File: src/rtl/bcd_seg_pkg.sv
// Shared definitions for the seven-segment BCD display driver.
// Holds the active-low segment patterns (bit order g..a), the converter
// state encoding and a power-of-ten helper used for the overflow threshold.
package bcd_seg_pkg;

    typedef enum logic [1:0] {
        IDLE  = 2'd0,
        SHIFT = 2'd1,
        DONE  = 2'd2
    } state_t;

    localparam logic [6:0] SEG_DASH = 7'b0111111;
    localparam logic [6:0] SEG_OFF  = 7'b1111111;

    localparam logic [6:0] SEG_DIGIT [0:9] = '{
        7'b1000000, 7'b1111001, 7'b0100100, 7'b0110000, 7'b0011001,
        7'b0010010, 7'b0000010, 7'b1111000, 7'b0000000, 7'b0010000
    };

    function automatic int unsigned pow10(input int unsigned n);
        int unsigned r;
        r = 1;
        for (int unsigned i = 0; i < n; i++) begin
            r = r * 10;
        end
        return r;
    endfunction

endpackage

File: src/rtl/bcd_seg_display_bcd_to_seg7.sv
// Maps one BCD nibble to an active-low seven-segment pattern.
// Ports:
//   bcd_i  4-bit BCD digit
//   seg_o  segments g..a, active low; non-decimal codes show a dash
module bcd_to_seg7
    import bcd_seg_pkg::*;
(
    input  logic [3:0] bcd_i,
    output logic [6:0] seg_o
);

    always_comb begin
        seg_o = SEG_DASH;
        if (bcd_i <= 4'd9) begin
            seg_o = SEG_DIGIT[bcd_i];
        end
    end

endmodule

File: src/rtl/bcd_seg_display.sv
// Binary-to-decimal seven-segment driver using an iterative double-dabble
// engine (one shift per clock). Result is held in display registers and
// mapped to active-low segments with leading-zero blanking, overflow dashes
// and a free-running blink.
// Ports:
//   clk, rst       clock, asynchronous active-high reset
//   load, value    conversion request and WIDTH-bit unsigned operand
//   blank_lz       blank leading zero digits (digit 0 always lit)
//   blink_en       blank the whole display during blink phase 1
//   busy           conversion in progress (SHIFT or DONE)
//   done           one-cycle pulse after the display registers update
//   overflow       displayed value does not fit in DIGITS digits
//   seg            7 bits per digit, digit 0 in seg[6:0]
//   dbg_state      current converter state
// Handshake: load is a single-cycle request sampled on every rising edge;
// a load seen while busy is parked in a one-deep slot (latest wins) and is
// converted right after the current conversion finishes.
module bcd_seg_display
    import bcd_seg_pkg::*;
#(
    parameter int WIDTH     = 8,
    parameter int DIGITS    = 3,
    parameter int BLINK_DIV = 25_000_000
) (
    input  logic                  clk,
    input  logic                  rst,
    input  logic                  load,
    input  logic [WIDTH-1:0]      value,
    input  logic                  blank_lz,
    input  logic                  blink_en,
    output logic                  busy,
    output logic                  done,
    output logic                  overflow,
    output logic [7*DIGITS-1:0]   seg,
    output logic [1:0]            dbg_state
);

    // Enough BCD digits for the full input range so nothing is truncated
    // during conversion; only the low DIGITS nibbles are displayed.
    localparam int IDIG = (DIGITS > (WIDTH + 2) / 3) ? DIGITS : (WIDTH + 2) / 3;
    localparam int BW   = 4 * IDIG;
    localparam int CNTW = $clog2(WIDTH + 1);
    localparam int BDW  = (BLINK_DIV > 1) ? $clog2(BLINK_DIV) : 1;
    localparam int unsigned MAXV = pow10(DIGITS) - 1;

    state_t              state_q, state_d;
    logic [BW-1:0]       bcd_q, bcd_d;
    logic [WIDTH-1:0]    bin_q, bin_d;
    logic [CNTW-1:0]     cnt_q, cnt_d;
    logic                pend_q, pend_d;
    logic [WIDTH-1:0]    pend_val_q, pend_val_d;
    logic                ovf_next_q, ovf_next_d;
    logic [4*DIGITS-1:0] disp_q, disp_d;
    logic                ovf_q, ovf_d;
    logic                done_q, done_d;
    logic [BDW-1:0]      blink_cnt_q;
    logic                blink_ph_q;

    logic [BW-1:0]       adj;
    logic [WIDTH-1:0]    cap;

    always_comb begin
        state_d    = state_q;
        bcd_d      = bcd_q;
        bin_d      = bin_q;
        cnt_d      = cnt_q;
        pend_d     = pend_q;
        pend_val_d = pend_val_q;
        ovf_next_d = ovf_next_q;
        disp_d     = disp_q;
        ovf_d      = ovf_q;
        done_d     = 1'b0;

        // Add-3 correction on every nibble that would exceed 9 after doubling.
        adj = bcd_q;
        for (int i = 0; i < IDIG; i++) begin
            if (bcd_q[4*i +: 4] >= 4'd5) begin
                adj[4*i +: 4] = bcd_q[4*i +: 4] + 4'd3;
            end
        end

        cap = pend_q ? pend_val_q : value;

        if (load && (state_q != IDLE)) begin
            pend_d     = 1'b1;
            pend_val_d = value;
        end

        case (state_q)
            IDLE: begin
                if (load || pend_q) begin
                    bin_d      = cap;
                    bcd_d      = '0;
                    ovf_next_d = (32'(cap) > MAXV);
                    cnt_d      = CNTW'(WIDTH);
                    state_d    = SHIFT;
                    // A fresh load arriving while the parked value is
                    // consumed takes the slot instead of being dropped.
                    pend_d     = pend_q && load;
                    if (pend_q && load) begin
                        pend_val_d = value;
                    end
                end
            end
            SHIFT: begin
                {bcd_d, bin_d} = {adj, bin_q} << 1;
                cnt_d = cnt_q - CNTW'(1);
                if (cnt_q == CNTW'(1)) begin
                    state_d = DONE;
                end
            end
            DONE: begin
                disp_d  = bcd_q[4*DIGITS-1:0];
                ovf_d   = ovf_next_q;
                done_d  = 1'b1;
                state_d = IDLE;
            end
            default: state_d = IDLE;
        endcase
    end

    always_ff @(posedge clk or posedge rst) begin
        if (rst) begin
            state_q    <= IDLE;
            bcd_q      <= '0;
            bin_q      <= '0;
            cnt_q      <= '0;
            pend_q     <= 1'b0;
            pend_val_q <= '0;
            ovf_next_q <= 1'b0;
            disp_q     <= '0;
            ovf_q      <= 1'b0;
            done_q     <= 1'b0;
        end else begin
            state_q    <= state_d;
            bcd_q      <= bcd_d;
            bin_q      <= bin_d;
            cnt_q      <= cnt_d;
            pend_q     <= pend_d;
            pend_val_q <= pend_val_d;
            ovf_next_q <= ovf_next_d;
            disp_q     <= disp_d;
            ovf_q      <= ovf_d;
            done_q     <= done_d;
        end
    end

    // Blink phase runs continuously so enabling blink never resyncs it.
    always_ff @(posedge clk or posedge rst) begin
        if (rst) begin
            blink_cnt_q <= '0;
            blink_ph_q  <= 1'b0;
        end else if (blink_cnt_q == BDW'(BLINK_DIV - 1)) begin
            blink_cnt_q <= '0;
            blink_ph_q  <= ~blink_ph_q;
        end else begin
            blink_cnt_q <= blink_cnt_q + BDW'(1);
        end
    end

    logic [6:0]        raw [DIGITS];
    logic [DIGITS-1:0] lz;
    logic              zero_above;

    for (genvar g = 0; g < DIGITS; g++) begin : g_dig
        bcd_to_seg7 u_seg (
            .bcd_i (disp_q[4*g +: 4]),
            .seg_o (raw[g])
        );
    end

    // lz[i] marks digit i as a leading zero: it and every digit above are 0.
    always_comb begin
        lz         = '0;
        zero_above = 1'b1;
        for (int i = DIGITS - 1; i >= 1; i--) begin
            zero_above = zero_above && (disp_q[4*i +: 4] == 4'd0);
            lz[i]      = zero_above;
        end
    end

    always_comb begin
        seg = '0;
        for (int i = 0; i < DIGITS; i++) begin
            if (blink_en && blink_ph_q) begin
                seg[7*i +: 7] = SEG_OFF;
            end else if (ovf_q) begin
                seg[7*i +: 7] = SEG_DASH;
            end else if (blank_lz && lz[i]) begin
                seg[7*i +: 7] = SEG_OFF;
            end else begin
                seg[7*i +: 7] = raw[i];
            end
        end
    end

    assign busy      = (state_q != IDLE);
    assign done      = done_q;
    assign overflow  = ovf_q;
    assign dbg_state = state_q;

endmodule

File: config.mk
export PLATFORM = asap7
export DESIGN_NAME = bcd_seg_display
export DESIGN_NICKNAME = d
export VERILOG_FILES = /design/src/rtl/bcd_seg_pkg.sv /design/src/rtl/bcd_seg_display_bcd_to_seg7.sv /design/src/rtl/bcd_seg_display.sv
export SDC_FILE = /design/constraint.sdc
export NUM_CORES = 1
export LEC_CHECK = 0
export BUFFER_PORTS_ARGS = -buffer_cell BUFx2_ASAP7_75t_R
export CAP_MARGIN = 0
export CORE_MARGIN = 1
export CORE_UTILIZATION = 45
export CORNER = BC
export DETAILED_ROUTE_END_ITERATION = 10
export HOLD_SLACK_MARGIN = 15.0
export RECOVER_POWER = 50
export SYNTH_ARGS = -nofsm -noshare
export SYNTH_HDL_FRONTEND = slang
export SYNTH_SLANG_ARGS = --single-unit
export TNS_END_PERCENT = 5
File: constraint.sdc
# times in ps, capacitances in fF
create_clock -name clk -period 230 [get_ports clk]
set_input_delay 11.5 -clock clk [delete_from_list [all_inputs] [get_ports clk]]
set_output_delay 11.5 -clock clk [all_outputs]
set_load 1 [all_outputs]
==> results.txt, run 1 <==
Status = finished, final reports clean
CP max stage delay = 57 ps
Clock sinks = 74
Post-Syn Area = 63.0 um^2
Unrepaired setup endpoints after global routing = false
PwrDens = 30800 nW/um^2
Root Driver = BUFx4
Via/cell ratio = 6.31
Slowest CP cell = OR4x1
Top FF cell, synth = DFFASRHQNx1
Yosys synthesis warning count = 1
IO buf count = 37
Crit path buf inv count = 0
Busiest grt layer = M2
Cts repair resizes = 0
Routability-driven placement congestion ratio = 0.532
CTS HTree Levels = 3
# IOs = 39
Synthesized area per cell = 0.144 um^2
M2 usage = 16.9%
DR iter-0 viols = 105
Share of layout cells above drive strength 1 = 37.4%
Postcts setup bufs = 0
Period utilization = 95.8%
Final Max Slew Viols = 0
Routed length on M3 = 533 um
Slew headroom = 43.5%
Gr ovfl total = 0
Pre-CTS WS = 12.4 ps
Post-layout net count = 602
Wl on M2 = 462 um
Largest net degree at the start of global routing = 56
Clock slew seen by the registers of the worst setup and hold paths = 16 ps
Final Hold Fails = 0
Number of max-cap violations = 0
WL M4 = 68 um
Ys async rst share = 100%
RR Startpoint = blink_cnt_q[8]
#FFs+latches synth = 74
Worst VDD drop = 10.1 mV
Setup Skew = 3.08 ps
Filler instances = 747
Crit path launch type = flip-flop
Vias in the first global route = 4024
Die X = 13.8 um
Critical-path cell list = OR4x1, OR4x1, OR3x1, XOR2x2
Post-route ant nets = 0
Area Overhead vs Synth = 20.1%
Height of the chip = 13.8 um
Seq/Total Area, Yosys = 44.6%
Post-route setup TNS = 0 ps
Worst Path Arrival = 254 ps
Initial Utilization = 46.1%
Fmax achieved = 4540 MHz
Post-Route WL = 1080 um
Post-Synthesis Cells = 437
Insertion delay to the later sink of the worst-skew pair = 46 ps
Die Area = 191 um^2
Final setup vio count = 0
Slew @ Worst Pin = 181 ps
Yosys cell types = 31
M3 Track Usage GR = 14.5%
Delay-heaviest family, CP = simple AND/OR/NAND/NOR gates
CTS tree = done
Crit-path max FO = 12
# DRC = 0
Worst min path class = in2reg
Fin crit period = 220 ps
Grt M4 use = 1.94%
Hold Crit Start = load
Finished Core Util = 55.3%
Clk buf depth = 2
Row count = 43
Post-DP HPWL = 774 um
ANT cells = 0
Gr usage total = 7.17%
First-pass GRT wire length = 1850 um
Length of the first detailed-routing pass in iterations = 3
Avg WL per Cell = 1.59 um
Setup crit start = blink_cnt_q[8]
Slack of the critical path = 9.67 ps
Required @ worst endpoint = 263 ps
Worst path most repeated cell = OR4x1
CTS Buf Count = 9
Core area = 137 um^2
Crit. End Element = flip-flop
CP Class = reg2reg
Leakage power = 37.7 nW
Vias = 4292
## registers in the layout (all words and copies together) (netlist names)
signal / cells
dbg_state: 2
bcd_q: 12
pend_q: 1
cnt_q: 4
disp_q: 12
bin_q: 8
blink_ph_q: 1
pend_val_q: 8
done: 1
blink_cnt_q: 25
## layout make-up
class | count | area [um^2] | share of cell area, %
Multi-Input combinational cell | 292 | 30.9 | 40.8
Sequential cell | 74 | 28.1 | 37.1
Tap cell | 86 | 2.51 | 3.32
Clock buffer | 15 | 1.68 | 2.22
Clock inverter | 1 | 0.0729 | 0.0964
Timing Repair Buffer | 99 | 7.52 | 9.95
Tie cell | 75 | 3.28 | 4.34
Inverter | 38 | 1.66 | 2.20
## worst paths after layout
check	depth (start not counted)	endpoint	slack, ps
max	4	blink_cnt_q[23]	10
min	5	pend_q	25
max reg2reg	4	blink_cnt_q[23]	10
min reg2reg	1	bin_q[4]	39
max in group asynchronous	6	disp_q[5]	136
min in group asynchronous	6	blink_cnt_q[3]	26
## cells in the final DEF, fill, tap and decap left out
cell	count
AO31x2	2
AOI221x1	1
AND2x2	18
OR3x1	26
AO21x1	37
OA31x2	1
NOR3x1	5
MAJx2	3
OA21x2	42
OR5x1	5
DFFASRHQNx1	74
XOR2x2	14
NOR2x1	15
XNOR2x2	7
AO32x1	6
BUFx4	9
TIEHIx1	74
AND3x1	10
AND4x1	4
OA211x2	9
AND5x1	2
NAND2x1	35
OAI22x1	14
BUFx12	2
AOI21x1	5
INVx1	38
TIELOx1	1
AO22x1	1
BUFx2	82
OR2x2	11
OAI21x1	10
INVx3	1
BUFx3	21
OR4x1	9
## through the flow
stage               instances  total power, W  cell area [um^2]  hold WS, ps
global route              680         0.00243              75.6         24.6
CTS                       680         0.00234              75.7         23.8
floorplan                 510         0.00178              66.1         16.4
finish                    680         0.00233              75.6         25.3
detailed placement        625         0.00198              71.1         26.3
global placement          625         0.00197              71.1         25.2
## worst min-delay path: stages
cell and delay (ps):
BUFx2 11, BUFx2 15, BUFx2 16, MAJx2 19, BUFx2 13
## cells by family (layout without fill, tap and decap cells)
family          Yosys count  after routing  synth area share (%)
buf+inv                  69            153                  6.30
xor+xnor                 21             21                  5.35
simple gates            140            140                  20.7
flops                    74             74                  44.6
other cells               2             75                 0.139
fa+ha+maj                 3              3                 0.625
compound gates          128            128                  22.4
## layer usage
layer  vias up  part of all wire, %
M2        2406                   43
M3         143                   49
M4          11                  6.3
M7           -                    0
M5           0                  1.3
M6           0                    0
M1        1732                    -
## cell usage after synthesis (2+ instances only)
master | number | area share, %
OR5x1 | 5 | 0.93
OAI22x1 | 14 | 3.2
AND2x2 | 18 | 2.5
AO31x2 | 2 | 0.74
AO32x1 | 6 | 1.1
AND4x1 | 4 | 0.65
AOI21x1 | 5 | 0.93
AND5x1 | 2 | 0.37
AND3x1 | 10 | 1.4
OAI21x1 | 10 | 1.9
BUFx3 | 3 | 0.42
AO21x1 | 37 | 5.1
NOR2x1 | 15 | 2.1
XNOR2x2 | 7 | 1.8
OR4x1 | 9 | 1.5
DFFASRHQNx1 | 74 | 45
OA211x2 | 9 | 1.7
INVx1 | 38 | 2.6
XOR2x2 | 14 | 3.6
OA21x2 | 42 | 6.8
BUFx2 | 28 | 3.2
NOR3x1 | 5 | 1.3
NAND2x1 | 35 | 4.9
OR3x1 | 26 | 3.6
MAJx2 | 3 | 0.63
OR2x2 | 11 | 1.5
## where the power goes
group	switching (W)	leakage (nW)	total, W	internal (W)
clock network	0.000160	1.36	0.000336	0.000176
registers	0.000194	8.21	0.000770	0.000576
logic	0.000517	28.1	0.00122	0.000704
total	0.000872	37.7	0.00233	0.00146
## timing repair
item | CTS | global route
endpoints found under the hold margin | 36 | 0
setup endpoints to repair | 0 | 0
hold buffers | 39 | 0
No activity file was read; power rests on OpenSTA's default activity.
==> run 2: changes to the inputs <==
Settings changed: RECOVER_POWER 50 to unset.
==> results.txt, run 2 (same netlist as run 1, synthesis figures left out) <==
Row count = 43 (unchanged)
Cts repair resizes = 0 (unchanged)
First-pass GRT wire length = 1850 um (unchanged)
Period utilization = 95.8% (about the same)
Largest net degree at the start of global routing = 56 (unchanged)
Via/cell ratio = 6.33 (was 6.31)
Leakage power = 37.8 nW (was 37.7 nW)
Vias in the first global route = 4024 (unchanged)
Slew headroom = 68.0% (was 43.5%)
ANT cells = 0 (unchanged)
Max FFs per register = 25 (unchanged)
CTS tree = done (unchanged)
Avg WL per Cell = 1.59 um (about the same)
Crit path launch type = flip-flop (unchanged)
Fmax achieved = 4540 MHz (about the same)
Unrepaired setup endpoints after global routing = false (unchanged)
Die Area = 191 um^2 (unchanged)
Largest regs = blink_cnt_q x25, bcd_q x12, disp_q x12 (unchanged)
IO buf count = 37 (unchanged)
Final std cells w/o fill = 680 (unchanged)
CP Class = reg2reg (unchanged)
# IOs = 39 (unchanged)
Final Max Slew Viols = 0 (unchanged)
Clock slew seen by the registers of the worst setup and hold paths = 16 ps (about the same)
Initial Utilization = 46.1% (unchanged)
Post-route setup TNS = 0 ps (unchanged)
Routability-driven placement congestion ratio = 0.532 (unchanged)
Setup Skew = 3.08 ps (about the same)
Area Overhead vs Synth = 20.3% (was 20.1%)
Crit. End Element = flip-flop (unchanged)
Worst min path class = in2async (was in2reg)
Share of layout cells above drive strength 1 = 37.5% (was 37.4%)
Vias = 4303 (was 4292)
Finished Core Util = 55.4% (was 55.3%)
Slack of the critical path = 9.76 ps (was 9.67 ps)
Post-layout net count = 602 (unchanged)
Post-Route WL = 1080 um (about the same)
Slew @ Worst Pin = 102 ps (was 181 ps)
Status = finished, final reports clean (unchanged)
Most frequent cells in the layout = BUFx2 (80), DFFASRHQNx1 (74), TIEHIx1 (74), OA21x2 (42) (was BUFx2 (82), DFFASRHQNx1 (74), TIEHIx1 (74), OA21x2 (42), INVx1 (38))
Root Driver = BUFx4 (unchanged)
DR iter-0 viols = 105 (unchanged)
Final Hold Fails = 0 (unchanged)
CTS Buf Count = 9 (unchanged)
Post-route ant nets = 0 (unchanged)
Pre-CTS WS = 12.4 ps (unchanged)
Most common cell after layout, fill and taps aside = BUFx2 (unchanged)
Clk buf depth = 2 (unchanged)
Insertion delay to the later sink of the worst-skew pair = 46 ps (about the same)
Height of the chip = 13.8 um (unchanged)
Dpl cells = 625 (unchanged)
Number of max-cap violations = 0 (unchanged)
Top reg by flops = blink_cnt_q (unchanged)
Gr usage total = 7.17% (unchanged)
Clock sinks = 74 (unchanged)
Required @ worst endpoint = 263 ps (about the same)
CTS HTree Levels = 3 (unchanged)
Final setup vio count = 0 (unchanged)
Fin crit period = 220 ps (about the same)
# DRC = 0 (unchanged)
Die X = 13.8 um (unchanged)
Post-DP HPWL = 774 um (unchanged)
PwrDens = 30700 nW/um^2 (was 30800 nW/um^2)
Crit-path max FO = 12 (unchanged)
Worst Path Arrival = 253 ps (was 254 ps)
Length of the first detailed-routing pass in iterations = 3 (unchanged)
Core area = 137 um^2 (unchanged)
Gr ovfl total = 0 (unchanged)
Worst VDD drop = 10.1 mV (about the same)
[run 2: final timing paths]
check / from / to / slack (ps) / depth (start not counted)
min reg2reg: bin_q[4] / bin_q[4] / 39 / 1
max in group asynchronous: rst / disp_q[5] / 183 / 6
max: blink_cnt_q[8] / blink_cnt_q[23] / 10 / 4
min in group clk: load / bcd_q[9] / 25 / 5
max reg2reg: blink_cnt_q[8] / blink_cnt_q[23] / 10 / 4
min: rst / pend_val_q[0] / 23 / 6
[run 2: final cells by class]
type	instances	area (um^2)
fill	744	60.9
timing repair buffer	99	7.61
tap	86	2.51
clock buffer	15	1.68
tie	75	3.28
multi-input combinational	292	30.9
sequential	74	28.1
clock inverter	1	0.0729
inverter	38	1.68
[run 2: worst max-delay path, stage by stage (launching register included)]
cell and delay, ps:
DFFASRHQNx1 53, OR4x1 38, OR4x1 57, OR3x1 31, XOR2x2 26
[run 2: repair_timing]
item / CTS / global route
hold buffers: 39 / 0
setup buffers: 0 / 0
endpoints found under the hold margin: 36 / 0
[run 2: stage by stage]
step | total power (W) | instance area, um^2 | hold WS (ps)
after floorplan | 0.00178 | 66.1 | 16.4
after global placement | 0.00197 | 71.1 | 25.2
after detailed placement | 0.00198 | 71.1 | 26.3
after CTS | 0.00234 | 75.7 | 23.8
after global routing | 0.00243 | 75.7 | 22.6
final | 0.00233 | 75.7 | 23.3
[run 2: per-layer routing]
layer	vias up	wire, um	track usage, %
M1	1732	-	-
M2	2420	465	16.9
M3	140	535	14.5
M4	11	65	1.94
M5	0	14	1.63
M6	0	0	0
M7	-	0	0
[run 2: report_power, final]
group / internal, W / switching [W]
clock network: 0.000176 / 0.000160
logic: 0.000705 / 0.000517
registers: 0.000575 / 0.000194
total: 0.00146 / 0.000872
==> run 3: changes to the inputs <==
Settings changed: PLACE_DENSITY set to 0.75.
==> results.txt, run 3 (same netlist as run 1, synthesis figures left out) <==
Required @ worst endpoint = 219 ps (was 263 ps)
Post-route ant nets = 0 (unchanged)
Die X = 13.8 um (unchanged)
# IOs = 39 (unchanged)
Clk buf depth = 2 (unchanged)
Length of the first detailed-routing pass in iterations = 4 (was 3)
Largest regs = blink_cnt_q x25, bcd_q x12, disp_q x12 (unchanged)
Busiest grt layer = M2 (unchanged)
Post-route setup TNS = 0 ps (unchanged)
Core area = 137 um^2 (unchanged)
Crit. End Element = output port (was flip-flop)
Post-Route WL = 1090 um (was 1080 um)
Root Driver = BUFx4 (unchanged)
Worst VDD drop = 10.9 mV (was 10.1 mV)
Post-layout net count = 603 (was 602)
Vias = 4430 (was 4303)
R2R Path End = blink_cnt_q[13] (was blink_cnt_q[23])
Gr ovfl total = 0 (unchanged)
Leakage power = 38.1 nW (was 37.8 nW)
Critical-path cell list = AND5x1, AND5x1, OR3x1, OR2x2, BUFx2 (was OR4x1, OR4x1, OR3x1, XOR2x2)
Post-route cell area = 75.9 um^2 (was 75.7 um^2)
Slew @ Worst Pin = 102 ps (about the same)
Crit path buf inv count = 1 (was 0)
Worst r2r path cells = 5 (was 4)
Crit path launch type = flip-flop (unchanged)
Post-DP HPWL = 785 um (was 774 um)
Via/cell ratio = 6.51 (was 6.33)
Clock sinks = 74 (unchanged)
Worst Path Arrival = 207 ps (was 253 ps)
CTS tree = done (unchanged)
Fmax achieved = 4590 MHz (was 4540 MHz)
Worst path most repeated cell = AND5x1 (was OR4x1)
Top reg by flops = blink_cnt_q (unchanged)
Vias in the first global route = 4072 (was 4024)
Setup Skew = 2.93 ps (was 3.08 ps)
CP Class = reg2out (was reg2reg)
CTS Buf Count = 9 (unchanged)
Worst min path class = in2async (unchanged)
Final std cells w/o fill = 681 (was 680)
Area Overhead vs Synth = 20.5% (was 20.3%)
Number of max-cap violations = 0 (unchanged)
Status = finished, final reports clean (unchanged)
Gr usage total = 7.21% (was 7.17%)
DR iter-0 viols = 126 (was 105)
Dpl cells = 625 (unchanged)
Unrepaired setup endpoints after global routing = false (unchanged)
Share of layout cells above drive strength 1 = 37.6% (was 37.5%)
Slew headroom = 68.3% (was 68.0%)
CP max stage delay = 43 ps (was 57 ps)
CTS HTree Levels = 3 (unchanged)
ANT cells = 0 (unchanged)
Cts repair resizes = 0 (unchanged)
M3 Track Usage GR = 14.6% (was 14.5%)
Routability-driven placement congestion ratio = 0.571 (was 0.532)
Delay-heaviest family, CP = simple AND/OR/NAND/NOR gates (unchanged)
RR Startpoint = blink_cnt_q[21] (was blink_cnt_q[8])
M2 usage = 16.6% (was 16.9%)
Slowest CP cell = DFFASRHQNx1 (was OR4x1)
Max FFs per register = 25 (unchanged)
Insertion delay to the later sink of the worst-skew pair = 47 ps (was 46 ps)
Most common cell after layout, fill and taps aside = BUFx2 (unchanged)
Row count = 43 (unchanged)
Crit-path max FO = 6 (was 12)
Hold_ws = 19.9 ps (was 23.3 ps)
Die Area = 191 um^2 (unchanged)
Final setup vio count = 0 (unchanged)
Most frequent cells in the layout = BUFx2 (79), DFFASRHQNx1 (74), TIEHIx1 (74), OA21x2 (42) (was BUFx2 (80), DFFASRHQNx1 (74), TIEHIx1 (74), OA21x2 (42))
Clock slew seen by the registers of the worst setup and hold paths = 17 ps (was 16 ps)
PwrDens = 30900 nW/um^2 (was 30700 nW/um^2)
Final Max Slew Viols = 0 (unchanged)
Worst R2R Setup Slack = 13 ps (was 10 ps)
Period utilization = 94.8% (was 95.8%)
Initial Utilization = 46.1% (unchanged)
Avg WL per Cell = 1.61 um (was 1.59 um)
Largest net degree at the start of global routing = 47 (was 56)
Final Hold Fails = 0 (unchanged)
Grt M4 use = 2.31% (was 1.94%)
# DRC = 0 (unchanged)
First-pass GRT wire length = 1850 um (about the same)
IO buf count = 37 (unchanged)
Height of the chip = 13.8 um (unchanged)
Fin crit period = 218 ps (was 220 ps)
Placed cell area = 71.1 um^2 (unchanged)
==> run 3: changes by cell type in the layout (fill, tap and decap cells not counted), sizes merged <==
cell	previous run	this run
BUF	114	115
==> run 3: worst max-delay path by stage <==
stage	from	slack, ps	endpoint	cells past startpoint
floorplan	blink_cnt_q[0]	20	blink_cnt_q[21]	6
global placement	blink_cnt_q[21]	22	blink_cnt_q[13]	5
detailed placement	blink_cnt_q[21]	17	blink_cnt_q[11]	5
CTS	disp_q[11]	11	seg[11]	5
global route	disp_q[11]	4	seg[9]	5
finish	disp_q[11]	12	seg[11]	5
==> run 3: layer usage <==
layer	routed length, um	vias up
M7	0	-
M2	420	2453
M5	14	0
M4	106	14
M1	-	1734
M6	0	0
M3	553	229
==> run 3: final cells by class <==
class,instances,area (um^2)
multi-input cells,292,30.9
fillers,679,60.8
inverters,38,1.68
clock buffers,15,1.72
flip-flops and latches,74,28.1
well taps,86,2.51
clock inverters,1,0.0729
repair buffers,100,7.70
tie cells,75,3.28
==> run 3: tightest hold or removal path, cell delays in order <==
cell and delay [ps]:
BUFx2 10, BUFx2 12, BUFx2 12, BUFx2 13, INVx2 6, BUFx6f 26
==> run 3: report_power, final <==
group	internal (W)	total, W	switching (W)	leakage, nW
clock network	0.000180	0.000342	0.000162	1.40
logic	0.000704	0.00123	0.000526	28.5
registers	0.000575	0.000769	0.000194	8.21
==> run 3: per-stage QoR <==
stage / total power, W / utilization, % / setup slack [ps]
2_1_floorplan: 0.00178 / - / 19.7
3_3_place_gp: 0.00196 / 52.0 / 21.7
3_5_place_dp: 0.00198 / 52.0 / 17.2
4_1_cts: 0.00235 / 55.5 / 10.7
5_1_grt: 0.00243 / 55.5 / 3.59
6_report: 0.00234 / 55.5 / 12.0
==> run 3: repair_timing <==
action | CTS | global route
hold buffers | 39 | 0
hold endpoints to repair | 45 | 0
endpoints found under the setup margin | 6 | 0
setup buffers | 1 | 0
